`config.mk`:
```
export PLATFORM = asap7
export DESIGN_NAME = program_sequencer
export DESIGN_NICKNAME = d
export VERILOG_FILES = /design/src/rtl/seq_pkg.sv /design/src/rtl/return_stack.sv /design/src/rtl/program_sequencer.sv
export SDC_FILE = /design/constraint.sdc
export NUM_CORES = 1
export LEC_CHECK = 0
export BUFFER_PORTS_ARGS = -buffer_cell BUFx4_ASAP7_75t_R
export CORE_MARGIN = 2
export CORE_UTILIZATION = 58
export CORNER = TC
export CTS_CLUSTER_SIZE = 14
export DETAILED_ROUTE_END_ITERATION = 6
export HOLD_SLACK_MARGIN = 15.0
export PLACE_DENSITY = 0.82
export SETUP_SLACK_MARGIN = 40.0
export SLEW_MARGIN = 20
export SYNTH_ARGS = -nofsm -noshare
export SYNTH_HDL_FRONTEND = slang
export SYNTH_HIERARCHICAL = 1
export SYNTH_MINIMUM_KEEP_SIZE = 0
export SYNTH_SLANG_ARGS = --single-unit
```
`constraint.sdc`:
```
# times in ps, capacitances in fF
create_clock -name clk -period 400 [get_ports clk]
set_input_delay 0 -clock clk [delete_from_list [all_inputs] [get_ports clk]]
set_output_delay 0 -clock clk [all_outputs]
set_load 1 [all_outputs]
```
`src/rtl/seq_pkg.sv`:
```
// Shared opcode encodings and FSM state type for the program sequencer.
package seq_pkg;

    localparam logic [3:0] OP_HLT  = 4'hA;
    localparam logic [3:0] OP_RET  = 4'hB;
    localparam logic [3:0] OP_JMP  = 4'hC;
    localparam logic [3:0] OP_JZ   = 4'hD;
    localparam logic [3:0] OP_JC   = 4'hE;
    localparam logic [3:0] OP_CALL = 4'hF;

    localparam int INS_W = 13;

    typedef enum logic [1:0] {
        ST_IDLE  = 2'd0,
        ST_FETCH = 2'd1,
        ST_EXEC  = 2'd2,
        ST_HALT  = 2'd3
    } seq_state_t;

endpackage

```
`src/rtl/return_stack.sv`:
```
// LIFO of return addresses for CALL/RET; push and pop are never requested together.
module return_stack #(
    parameter int DEPTH = 4,
    parameter int WIDTH = 6
) (
    input  logic             clk,
    input  logic             nReset,
    input  logic             push,
    input  logic             pop,
    input  logic [WIDTH-1:0] din,
    output logic [WIDTH-1:0] dout,
    output logic             full,
    output logic             empty
);

    localparam int PW = $clog2(DEPTH);

    // One extra count bit distinguishes full from empty; DEPTH is a power of two.
    logic [PW:0]      cnt_q;
    logic [WIDTH-1:0] mem_q [DEPTH];
    logic [PW-1:0]    top_idx;

    assign top_idx = cnt_q[PW-1:0] - PW'(1);
    assign dout    = mem_q[top_idx];
    assign full    = cnt_q[PW];
    assign empty   = (cnt_q == '0);

    always_ff @(posedge clk or negedge nReset) begin
        if (!nReset) begin
            cnt_q <= '0;
            for (int i = 0; i < DEPTH; i++) begin
                mem_q[i] <= '0;
            end
        end else if (push && !full) begin
            mem_q[cnt_q[PW-1:0]] <= din;
            cnt_q                <= cnt_q + (PW+1)'(1);
        end else if (pop && !empty) begin
            cnt_q <= cnt_q - (PW+1)'(1);
        end
    end

endmodule

```
`src/rtl/program_sequencer.sv`:
```
// Fetch/execute controller: owns the program counter and instruction register,
// resolves control flow through a hardware return stack, and qualifies datapath writes.
module program_sequencer
    import seq_pkg::*;
#(
    parameter int ADDR_W      = 6,
    parameter int STACK_DEPTH = 4
) (
    input  logic              clk,
    input  logic              nReset,
    input  logic [INS_W-1:0]  Ins,
    input  logic              AccuZero,
    input  logic              Carry,
    input  logic              run,
    input  logic              step_req,
    output logic [ADDR_W-1:0] Addr,
    output logic [INS_W-1:0]  IR,
    output logic              ExecEn,
    output logic              step_ack,
    output logic              Halted,
    output logic              StackErr,
    output seq_state_t        dbg_state_o
);

    seq_state_t        state_q, state_d;
    logic [ADDR_W-1:0] pc_q, pc_d;
    logic [INS_W-1:0]  ir_q, ir_d;
    logic              step_q, step_d;
    logic              err_q, err_d;

    logic [3:0]        opcode;
    logic [ADDR_W-1:0] target;
    logic [ADDR_W-1:0] pc_inc;
    logic              halt_now;

    logic              stk_push, stk_pop;
    logic [ADDR_W-1:0] stk_dout;
    logic              stk_full, stk_empty;

    assign opcode = ir_q[12:9];
    assign target = ir_q[ADDR_W-1:0];
    assign pc_inc = pc_q + ADDR_W'(1);

    return_stack #(
        .DEPTH (STACK_DEPTH),
        .WIDTH (ADDR_W)
    ) u_stack (
        .clk    (clk),
        .nReset (nReset),
        .push   (stk_push),
        .pop    (stk_pop),
        .din    (pc_inc),
        .dout   (stk_dout),
        .full   (stk_full),
        .empty  (stk_empty)
    );

    always_ff @(posedge clk or negedge nReset) begin
        if (!nReset) begin
            state_q <= ST_IDLE;
            pc_q    <= '0;
            ir_q    <= '0;
            step_q  <= 1'b0;
            err_q   <= 1'b0;
        end else begin
            state_q <= state_d;
            pc_q    <= pc_d;
            ir_q    <= ir_d;
            step_q  <= step_d;
            err_q   <= err_d;
        end
    end

    // Step handshake: step_req is a one-cycle request honoured only in IDLE (never queued);
    // step_ack answers it with a one-cycle pulse in the EXEC cycle of the stepped instruction.
    always_comb begin
        state_d  = state_q;
        pc_d     = pc_q;
        ir_d     = ir_q;
        step_d   = step_q;
        err_d    = err_q;
        halt_now = 1'b0;
        stk_push = 1'b0;
        stk_pop  = 1'b0;
        step_ack = 1'b0;

        case (state_q)
            ST_IDLE: begin
                if (run) begin
                    state_d = ST_FETCH;
                end else if (step_req) begin
                    state_d = ST_FETCH;
                    step_d  = 1'b1;
                end
            end
            ST_FETCH: begin
                ir_d    = Ins;
                state_d = ST_EXEC;
            end
            ST_EXEC: begin
                case (opcode)
                    OP_JMP: pc_d = target;
                    OP_JZ:  pc_d = AccuZero ? target : pc_inc;
                    OP_JC:  pc_d = Carry ? target : pc_inc;
                    OP_CALL: begin
                        if (stk_full) begin
                            err_d    = 1'b1;
                            halt_now = 1'b1;
                        end else begin
                            stk_push = 1'b1;
                            pc_d     = target;
                        end
                    end
                    OP_RET: begin
                        if (stk_empty) begin
                            err_d    = 1'b1;
                            halt_now = 1'b1;
                        end else begin
                            stk_pop = 1'b1;
                            pc_d    = stk_dout;
                        end
                    end
                    OP_HLT:  halt_now = 1'b1;
                    default: pc_d = pc_inc;
                endcase

                if (step_q) begin
                    step_ack = 1'b1;
                    step_d   = 1'b0;
                end

                if (halt_now) begin
                    state_d = ST_HALT;
                end else if (step_q) begin
                    state_d = ST_IDLE;
                end else if (run) begin
                    state_d = ST_FETCH;
                end else begin
                    state_d = ST_IDLE;
                end
            end
            ST_HALT: begin
                state_d = ST_HALT;
            end
            default: begin
                state_d = ST_IDLE;
            end
        endcase
    end

    // Derived straight from the state register so a reset mid-EXEC drops it immediately.
    assign ExecEn      = (state_q == ST_EXEC);
    assign Halted      = (state_q == ST_HALT);
    assign Addr        = pc_q;
    assign IR          = ir_q;
    assign StackErr    = err_q;
    assign dbg_state_o = state_q;

endmodule
```
==> results of run 1 <==
[cells by family after synthesis]
logic type | Yosys count
simple gates | 86
buf+inv | 67
flops | 50
other cells | 2
compound gates | 91
xor+xnor | 6
[layer usage]
layer	vias to the layer above	GRT usage (%)	routed length [microns]
M7	-	0	0
M6	0	0	0
M5	0	1.47	22
M4	30	3.02	128
M3	280	16.4	503
M2	1811	16.5	313
M1	1243	-	-
[synth_stat cells (all sizes together)]
cell / instances / area (sq um)
AO222: 5 / 0.875
TIEHI: 2 / 0.0875
BUF: 18 / 1.76
AO221: 1 / 0.146
OAI21: 1 / 0.117
OA211: 8 / 0.933
AND3: 20 / 1.76
INV: 49 / 2.27
OAI22: 1 / 0.146
OR4: 3 / 0.306
AO22: 2 / 0.262
AOI22: 1 / 0.146
XNOR2: 3 / 0.496
AND4: 13 / 1.34
XOR2: 3 / 0.481
NAND2: 16 / 1.40
OA21: 12 / 1.22
AND5: 6 / 0.700
AO21: 58 / 5.13
OR3: 5 / 0.452
NOR2: 19 / 1.78
AO31: 1 / 0.233
AND2: 4 / 0.350
DFFASRHQN: 50 / 19.0
AOI21: 1 / 0.117
[area by class of cell]
cell class	count	area (sq um)	area share, %
Tap cell	60	1.75	3.34
Sequential cell	50	19.0	36.2
Inverter	49	2.27	4.34
Clock inverter	2	0.146	0.278
Clock buffer	6	0.539	1.03
Tie cell	50	2.19	4.17
Timing Repair Buffer	94	8.18	15.6
Multi-Input combinational cell	183	18.4	35.1
[state kept, by name (all words and copies together) (netlist names)]
name and count:
Addr 6, step_q 1, StackErr 1, u_stack/cnt_q 3, dbg_state_o 2, IR 13, u_stack/mem_q 24
[power groups by stage]
stage          combinational [mW]  sequential [mW]  clock, mW
6_report                    0.385            0.230     0.0717
5_1_grt                     0.402            0.232     0.0753
4_1_cts                     0.380            0.229     0.0725
3_5_place_dp                0.361            0.233          0
3_3_place_gp                0.357            0.232          0
2_1_floorplan               0.273            0.226          0
[critical path: stages (launching register included)]
cell	delay [ps]
DFFASRHQNx1_ASAP7_75t_R	91
NOR2x1_ASAP7_75t_R	35
AND3x1_ASAP7_75t_R	34
AND3x1_ASAP7_75t_R	49
BUFx3_ASAP7_75t_R	39
AND5x1_ASAP7_75t_R	44
AO21x1_ASAP7_75t_R	18
[repair_timing]
item	in CTS	in global routing
gates resized for setup	0	0
hold buffers	46	0
hold endpoints to repair	65	0
[worst max path at each step]
stage | end | slack (ps)
after detailed placement | u_stack/mem_q[4] | 85
after CTS | u_stack/mem_q[0] | 75
after global placement | u_stack/mem_q[3] | 89
after floorplan | u_stack/mem_q[20] | 84
after global routing | u_stack/mem_q[1] | 66
final | u_stack/mem_q[0] | 72
==> results.txt, run 1 <==
The launch point of the critical path is IR[10]. Entering global routing, the biggest net connects 51 pins. The wire-length estimate of the detail-placed layout is 638 microns. Setup repair after global routing left no endpoint under its margin. The worst-case reg-to-reg path depth came out at 6. Internal power comes to ~0.41 mW. The first global-routing pass estimated roughly 1500 microns of wire.

The count of mapped cells out of synthesis is roughly 300. The setup check on the worst reg-to-reg path leaves a slack of 72 ps. The critical path is of the register to register type. After clock tree synthesis, the clock-pin slew on the worst setup and hold paths is 48 ps.

The finished cells cover 52.4 sq um. The count of endpoints failing hold in the final timing report is 0. After global routing the overflow that remains totals 0. The max-cap violation count came out at 0. The share of the synthesized netlist area taken by xor and xnor gates is 2.36%.

The floorplan step defined a core boundary enclosing 67.8 sq um. The combinational family with the most area after synthesis is compound AO/OA/AOI/OAI gates. The count of nets left with antenna violations after detail routing came out at 0. In this run the worst path has a maximum fanout of 12. The number of setup buffers added after CTS is 0.

On the final layout, the worst hold slack is slightly below 10 ps. The number of detailed-route iterations in the first pass came out at 4. The clock power share is 10.4%.

The post-detailed-route wirelength per cell is 1.96 microns. The most common library cell in the layout ignoring fill and taps is AO21x1_ASAP7_75t_R. The initial detailed-routing violation count came out at 92.

The die covers around 160 sq um. The sink count of the clock tree is 50. For the worst-skew pair, the clock arrives at the later sink with an insertion delay of 58 ps. The run finished with clean final reports. The deepest level of the CTS H-tree came out at 2. The synthesis-to-layout area growth is 26.4%. The number of design rule violations left after detail routing came out at 0. The port buffer count came out at between 40 and 50. The setup skew after layout is 6.40 ps. TritonCTS built the clock tree. Power comes to 0.687 mW.

The worst register-to-register path begins at IR[10]. The worst path required time came out at roughly 440 ps. The worst setup path is captured at a register. In this run the worst hold path is classified as input port to asynchronous set/reset pin. The final instance count without filler cells is 494. The share of post-route cells with drive strength above 1 came out at about 35%. In the finished design, the share of the clock period the worst path needs comes to about four fifths. The net switching share of the total power came out at 40.9%. The top achievable clock speed came out at 3050 MHz.

The floorplan die height came out at 12.5 microns. For this run, the total global-route usage over all layers was measured as roughly 7.7%. Using the TritonRoute via totals, the vias-per-cell ratio works out to 6.81. The post-placement setup slack is ~85 ps. The transition time at the pin with the least slew margin came out at 228 ps. The final setup TNS is 0 ps.

The count of fill cells added during filler insertion came out at 340. The count of vias placed by the detailed router came out at 3,364. The max-slew violation count came out at 0. The total power divided by cell area is 13,100 nW/um^2. The post-synthesis instance area came out at 41.5 sq um. After synthesis, the netlist uses 36 different library cells. Buffers inserted during clock tree synthesis total 5. The post-layout utilization of the core came out at 77.3%. The die outline width came out at 12.5 microns. The tree is rooted in a BUFx2_ASAP7_75t_R. Setup violations remaining at the end of the flow were counted as 0.

The register area share after synthesis came out at 45.7%. The via count of the first global-routing pass is 3,080. Leaving out fill and tap cells, the most frequent cells in the layout are AO21x1_ASAP7_75t_R (54), BUFx2_ASAP7_75t_R (51), DFFASRHQNx1_ASAP7_75t_R (50), TIEHIx1_ASAP7_75t_R (50), BUFx4_ASAP7_75t_R (43).

The number of nets in the layout is 452. The maximum vdd drop came out at ~4 mV. In this run the static leakage power is between 30 and 40 nW. The endpoint identified for the worst register-to-register timing path is u_stack/mem_q[0]. After layout, the minimum clock period comes to 328 ps. The element type at the critical path start is a register. Summed over all layers, the routed wires come to 967 microns. The congestion estimate from routability-driven global placement came to approximately 0.56.

The placed cell area came out at about 48 sq um. The worst setup slack after layout came out at 72.5 ps. The share of the synthesized area in compound gates (AO/OA/AOI/OAI) came out at between 20% and 30%.

In this run the mean area of a mapped cell was 0.137 sq um. The fraction of power consumed by combinational cells came out at around 56%. The number of core rows came out at 30. The maximum root-to-sink buffer count came out at 2. The number of placed instances, taps included, is 440. The yosys synthesis warning count came out at 33. The arrival time reported for the critical path endpoint came out at 368 ps. Headroom to the max-slew limit came out at 28.8%. Sequential cells account for 33.5% of the total power.

After Yosys synthesis, full adders, half adders and majority gates account for 0% of the synthesized area. The number of placed I/O pins is 44. The simple-gate share of the synthesized area came out at 19.5%. The repair_antennas step left the layout with diodes totalling 0.

The count of state elements after synthesis came out at 50. The initial core utilization came out at 61.2%. In this run the power spent charging and discharging nets is ~0.28 mW.
Power figures use the tool's default switching activity.
==> inputs of run 2 (changes only) <==
CORE_UTILIZATION = 52   (was 58)
PLACE_DENSITY = 0.77   (was 0.82)
clock period = 275 ps   (was 400 ps; I/O delays follow)
==> results.txt, run 2 (synthesis gave the netlist of run 1 again) <==
The total power divided by cell area came out at a little under 20,000 nW/um^2. For this run, the slowest stage of the critical path takes a little over 80 ps. The wire length of the first global-routing pass came out at 1580 microns.

In the final routing, the length of wire on M2 measures 311 microns. The checks that failed: setup timing. The maximum root-to-sink buffer count is 2. The net switching share of the total power is 40.0%. Compared with the post-synthesis result, the final layout area differs by 40.5%. Before CTS, the worst setup slack after placement is -19.9 ps. The floorplan die height came out at 12.9 microns.

The die outline width came out at 12.9 microns. The diode insertion count for antenna repair came out at 0. The register with the most flip-flops in the layout has 24 of them.

The flow ran to the end, but the final reports show violations. The first routing iteration left 82 violations. The internal portion of total power came out at 0.673 mW.

The later pin in the worst-skew pair is clocked with a latency of 59 ps. After layout, the worst setup slack is -17.4 ps. The deepest level of the CTS H-tree is 2. The clock-pin slew of the registers on the worst-case setup and hold paths is 46 ps. The via count of the first global-routing pass came out at 3,281. The tool flagged a number of max-cap violations equal to 0. The arrival time reported for the critical path endpoint came out at 348 ps. In the layout the commonest cells are AO21x1_ASAP7_75t_R (54), BUFx2_ASAP7_75t_R (53), DFFASRHQNx1_ASAP7_75t_R (50), TIEHIx1_ASAP7_75t_R (50), BUFx4_ASAP7_75t_R (42). Global routing used under 10% of the available tracks.

The element type at the critical path start is a register. The count of endpoints failing hold in the final timing report came out at 0. The top achievable clock speed came out at 3420 MHz. The M4 wire length is about 120 microns. The number of buffers created by CTS came out at 5. Dividing the detail-routed wire length by the instance count gives around 1.9 microns. The root cell of the clock tree is BUFx2_ASAP7_75t_R. The number of design rule violations left after detail routing is 0. The net load switching power is 0.448 mW. The setup skew after layout is 7.25 ps.

The max-slew violation count is 0. u_stack/mem_q holds more flip-flops than any other register. Setup repair after global routing could not meet its margin everywhere. The count of nets left with antenna violations after detail routing came out at 0. On the final layout, the worst hold slack is 16.4 ps.

The number of core rows is 32. The maximum vdd drop is 6.53 mV. The worst slew margin relative to its limit came out at 30.6%. The leakage power is approximately 48 nW. The final non-filler cell area is 58.3 sq um. The transition time at the pin with the least slew margin is ~220 ps.

In this run the tool buffered the top-level ports with 43 buffer cells. The number of placed I/O pins is 44. The initial core utilization is 54.2%. The number of setup violations in the final report is 26.

CTS saw 50 sinks. The signal on the critical path passes through INVx4, NAND2x2, INVx2, AND3x1, AND3x4, BUFx12f, INVx5, OR4x1, AO21x1. The cell type of the slowest stage on the worst timing path is DFFASRHQNx1_ASAP7_75t_R.

The worst path in the final design needs a cycle of between 200 and 300 ps, including I/O delays and setup. STA classifies the critical path endpoint as a register. The area of the die is 167 sq um. Of the cells placed in the final design, the portion with a size suffix greater than 1 is 43.7%. The total overflow reported by the global router came out at 0. Wire segments on M3 add up to 557 microns in the final route.

The floorplan core area is roughly 77 sq um. The clock network accounts for 9.3% of the total power. The category of the most critical setup path is register to register. Sequential cells account for roughly 28% of the total power. The post-layout total power is 1.12 mW.

Per report_power, the combinational group accounts for a little over three fifths of the total. The most common library cell in the layout ignoring fill and taps is AO21x1_ASAP7_75t_R. The maximum number of pins on one net before global-route repair is 51. The count of vias placed by the detailed router came out at 3,487. The path class of the tightest hold or removal check is input port to asynchronous set/reset pin. The number of detailed-route iterations in the first pass came out at 4. The final weighted congestion in routability-driven placement is 0.565. The worst path required time came out at 330 ps. The detailed-placement wirelength estimate is 669 microns.

Of all nets on the critical path, the largest fanout is 8. The final wirelength is 1010 microns. TritonCTS built the clock tree. In the finished design, the share of the clock period the worst path needs comes to 106%. The placed cell area is 51.0 sq um. The number of vias per cell after detailed routing came out at 6.54.

The number of nets in the layout came out at 487.
[run 2: cell type report]
class	instances	area [sq um]
clock inverters	2	0.146
tie cells	50	2.19
well taps	64	1.87
multi-input cells	184	20.2
flip-flops and latches	50	19.0
inverters	49	2.41
repair buffers	128	12.0
clock buffers	6	0.539
fillers	360	18.3
[run 2: layer usage]
layer	global-route usage, %	part of all wire [%]	vias to the layer above
M3	15.7	55	242
M4	3.01	11	28
M7	0	0	-
M6	0	0	0
M1	-	-	1315
M2	14.4	31	1902
M5	1.91	2.8	0
[run 2: per-stage QoR]
stage                     instances  setup TNS [ps]  util [%]
after CTS                       527            -215      75.0
after detailed placement        467            -240      66.7
after floorplan                 350            -548         -
after global placement          467            -151      66.7
final                           533            -325      76.1
after global routing            533            -509      76.1
[run 2: timing repair]
item | 4_1_cts | 5_1_grt
gates cloned | 2 | 1
setup buffers | 3 | 4
endpoints found under the hold margin | 65 | 1
pin swaps | 16 | 7
endpoints found under the setup margin | 48 | 35
resized for setup | 28 | 12
hold buffers | 47 | 1
[run 2: critical path, delay by kind of cell, from the launching register on]
family          cells  cell delay (ps)
buf+inv             4               53
flops               1               81
compound gates      1               30
simple gates        4              124
[run 2: path summary, 6_finish.rpt]
path,startpoint,end,slack [ps],cells after the start
max,dbg_state_o[1],u_stack/mem_q[11],-17,9
min,nReset,u_stack/mem_q[14],16,3
max in group asynchronous,nReset,IR[7],213,3
min reg2reg,u_stack/mem_q[9],u_stack/mem_q[9],67,2
max reg2reg,dbg_state_o[1],u_stack/mem_q[11],-17,9
min in group clk,Ins[3],IR[3],24,6
[run 2: power groups by stage]
stage	logic, mW	clock network (mW)	registers (mW)
3_5_place_dp	0.602	0	0.320
5_1_grt	0.726	0.110	0.319
3_3_place_gp	0.598	0	0.318
6_report	0.701	0.105	0.316
2_1_floorplan	0.409	0	0.330
4_1_cts	0.658	0.104	0.314
==> inputs of run 3 (changes only) <==
CORE_UTILIZATION = 40   (was 52)
PLACE_DENSITY = unset   (was 0.77)
==> results.txt, run 3 (synthesis gave the netlist of run 1 again) <==
The via count of the first global-routing pass is 3,203. The maximum number of pins on one net before global-route repair is 51. The overall fraction of global-route tracks in use is under 10%. The critical path is of the register to register type. In this run the vertical extent of the chip is 14.2 microns. The arrival time reported for the critical path endpoint came out at 320 ps. The number of placed I/O pins is 44. Adding up every negative setup slack in the final design gives -71.2 ps. Dividing total power by cell area gives a power density of roughly 19,000 nW/um^2. In this run, CTS created clock tree buffers numbering 5. STA classifies the critical path endpoint as a register. TritonCTS built the clock tree.

The layout has 542 filler cells. The final worst-path cycle share is 102%. The share of post-route cells with drive strength above 1 came out at 44.5%.

The worst path required time came out at 314 ps. The max-slew violation count is 0. Setup violations remaining at the end of the flow were counted as 19.

The sink count of the clock tree is 50. The clock-pin slew of the registers on the worst-case setup and hold paths is 48 ps. The count of endpoints failing hold in the final timing report came out at 0.

The number of nets in the layout came out at 490. The diode insertion count for antenna repair came out at 0. Setup repair after global routing could not meet its margin everywhere.

The most common library cell in the layout ignoring fill and taps is AO21x1_ASAP7_75t_R. The routed design has between 900 and 1000 microns of wire. The floorplan step defined a die boundary enclosing 201 sq um.

The final critical path time including I/O delays and setup is 281 ps. Static timing analysis puts the maximum clock frequency at ~3600 MHz. In this run the tightest slew margin relative to its limit is 29.4%. The wire length of the first global-routing pass came out at 1570 microns. The largest driver fanout on the critical path is 6.

The count of nets left with antenna violations after detail routing is 0. After the first detailed-routing iteration, the DRC count stood at 110. In the routed layout, each cell is associated on average with a via count of a little over 6. The worst setup slack after layout is -6.13 ps.

The flow ran to the end, but the final reports show violations. The count of vias placed by the detailed router came out at ~3,400. The worst hold-check path type is input port to asynchronous set/reset pin.

The floorplan core area came out at roughly 100 sq um. The post-layout utilization of the core is 57.6%. The synthesis-to-layout area growth came out at 40.0%. Clock latency on the worst-skew pair, taken at its later pin, is between 50 and 60 ps. The final reports fail on setup timing. The library cells used most frequently in the layout, excluding fill and tap cells, are AO21x1_ASAP7_75t_R (54), BUFx2_ASAP7_75t_R (53), DFFASRHQNx1_ASAP7_75t_R (50), TIEHIx1_ASAP7_75t_R (50), BUFx4_ASAP7_75t_R (42). More flip-flops sit in one register than any other, and that register is u_stack/mem_q. The total overflow reported by the global router is 0.

The leakage power came out at 46.6 nW. After floorplanning, the core was divided into 37 placement rows. The detailed-placement wirelength estimate came out at 685 microns.

The tree is rooted in a BUFx2_ASAP7_75t_R. The die outline width is 14.2 microns. The setup skew after layout is 6.46 ps. STA classifies the critical path startpoint as a register.

The number of design rule violations left after detail routing is 0. The transition time at the pin with the least slew margin came out at between 200 and 250 ps. Across all hold checks on the routed design, the worst slack comes to 14.4 ps. Across the VDD grid, the largest voltage drop is 8.72 mV. The flip-flop count of the largest register, all copies and words added came out at 24. The flop-to-flop setup slack came out at -6 ps. Dividing the detail-routed wire length by the instance count gives 1.78 microns. The port buffer count came out at 43. The first TritonRoute pass finished after 3 iterations. The initial core utilization came out at 41.1%.

The max-cap violation count is 0. The deepest level of the CTS H-tree came out at 2. The clock passes through at most 2 buffers. Routability-driven placement finished with a final weighted congestion of 0.543.
-- run 3: cell types whose count changed in the layout (fill, tap and decap cells not counted), moves of 2 or more --
cell,delta
INVx5_ASAP7_75t_R,-2
BUFx3_ASAP7_75t_R,+4
NAND2x1_ASAP7_75t_R,-3
NAND2x2_ASAP7_75t_R,+3
AND5x2_ASAP7_75t_R,-4
BUFx12f_ASAP7_75t_R,-3
BUFx6f_ASAP7_75t_R,+2
AND5x1_ASAP7_75t_R,+4
BUFx10_ASAP7_75t_R,+2
-- run 3: repair_timing --
| action | CTS | global route |
|---|---|---|
| setup buffers | 4 | 8 |
| gates cloned | 1 | 1 |
| hold buffers | 48 | 0 |
| pin swaps | 13 | 10 |
| gates resized for setup | 12 | 21 |
| setup endpoints to repair | 34 | 48 |
| hold endpoints to repair | 65 | 0 |
-- run 3: cell type report --
| class | count | area [sq um] | share of cell area, % |
|---|---|---|---|
| Tap cell | 74 | 2.16 | 3.72 |
| Multi-Input combinational cell | 184 | 19.8 | 34.1 |
| Clock buffer | 6 | 0.569 | 0.979 |
| Timing Repair Buffer | 131 | 11.9 | 20.5 |
| Tie cell | 50 | 2.19 | 3.77 |
| Clock inverter | 2 | 0.190 | 0.326 |
| Sequential cell | 50 | 19.0 | 32.6 |
| Inverter | 49 | 2.33 | 4.02 |
-- run 3: path summary, 6_finish.rpt --
check                                    start  depth (start not counted)               end
worst max-delay path            dbg_state_o[1]                          9  u_stack/cnt_q[0]
worst min-delay path                    nReset                          3  u_stack/mem_q[3]
worst max register to register  dbg_state_o[1]                          9  u_stack/cnt_q[0]
worst min register to register          step_q                          1            step_q
max in group asynchronous               nReset                          3  u_stack/cnt_q[1]
min in group clk                        Ins[8]                          6             IR[8]
-- run 3: metrics by stage --
stage	std cells	total power, mW	setup WS (ps)	cell area, sq um
final	546	1.11	-6.13	58.1
after global routing	546	1.16	-13.4	58.1
after CTS	537	1.07	-5.21	56.5
after detailed placement	476	0.928	-14.8	51.3
after global placement	476	0.927	-9.69	51.3
after floorplan	350	0.739	-31.8	44.4
-- run 3: report_power, final --
| group | leakage, nW | switching, mW | total (mW) | internal (mW) |
|---|---|---|---|---|
| Sequential | 7.89 | 0.0500 | 0.316 | 0.266 |
| Combinational | 37.8 | 0.317 | 0.687 | 0.370 |
| Clock | 0.878 | 0.0732 | 0.111 | 0.0382 |
| Total | 46.6 | 0.440 | 1.11 | 0.674 |
-- run 3: worst max-delay path, cell delays in order (launching register included) --
cell	delay (ps)
DFFASRHQNx1_ASAP7_75t_R	80
INVx4_ASAP7_75t_R	15
NAND2x2_ASAP7_75t_R	11
INVx2_ASAP7_75t_R	10
AND3x1_ASAP7_75t_R	29
AND3x4_ASAP7_75t_R	35
BUFx6f_ASAP7_75t_R	23
NAND2x2_ASAP7_75t_R	8
OA211x2_ASAP7_75t_R	36
OAI22x1_ASAP7_75t_R	12
-- run 3: routing by layer --
| metal | vias to the layer above | track usage [%] | share of wire [%] | wire (microns) |
|---|---|---|---|---|
| M1 | 1321 | - | - | - |
| M3 | 180 | 12.7 | 52 | 505 |
| M4 | 28 | 2.41 | 9.1 | 89 |
| M2 | 1870 | 12.4 | 36 | 349 |
| M7 | - | 0 | 0 | 0 |
| M6 | 0 | 0 | 0 | 0 |
| M5 | 0 | 1.59 | 2.9 | 28 |
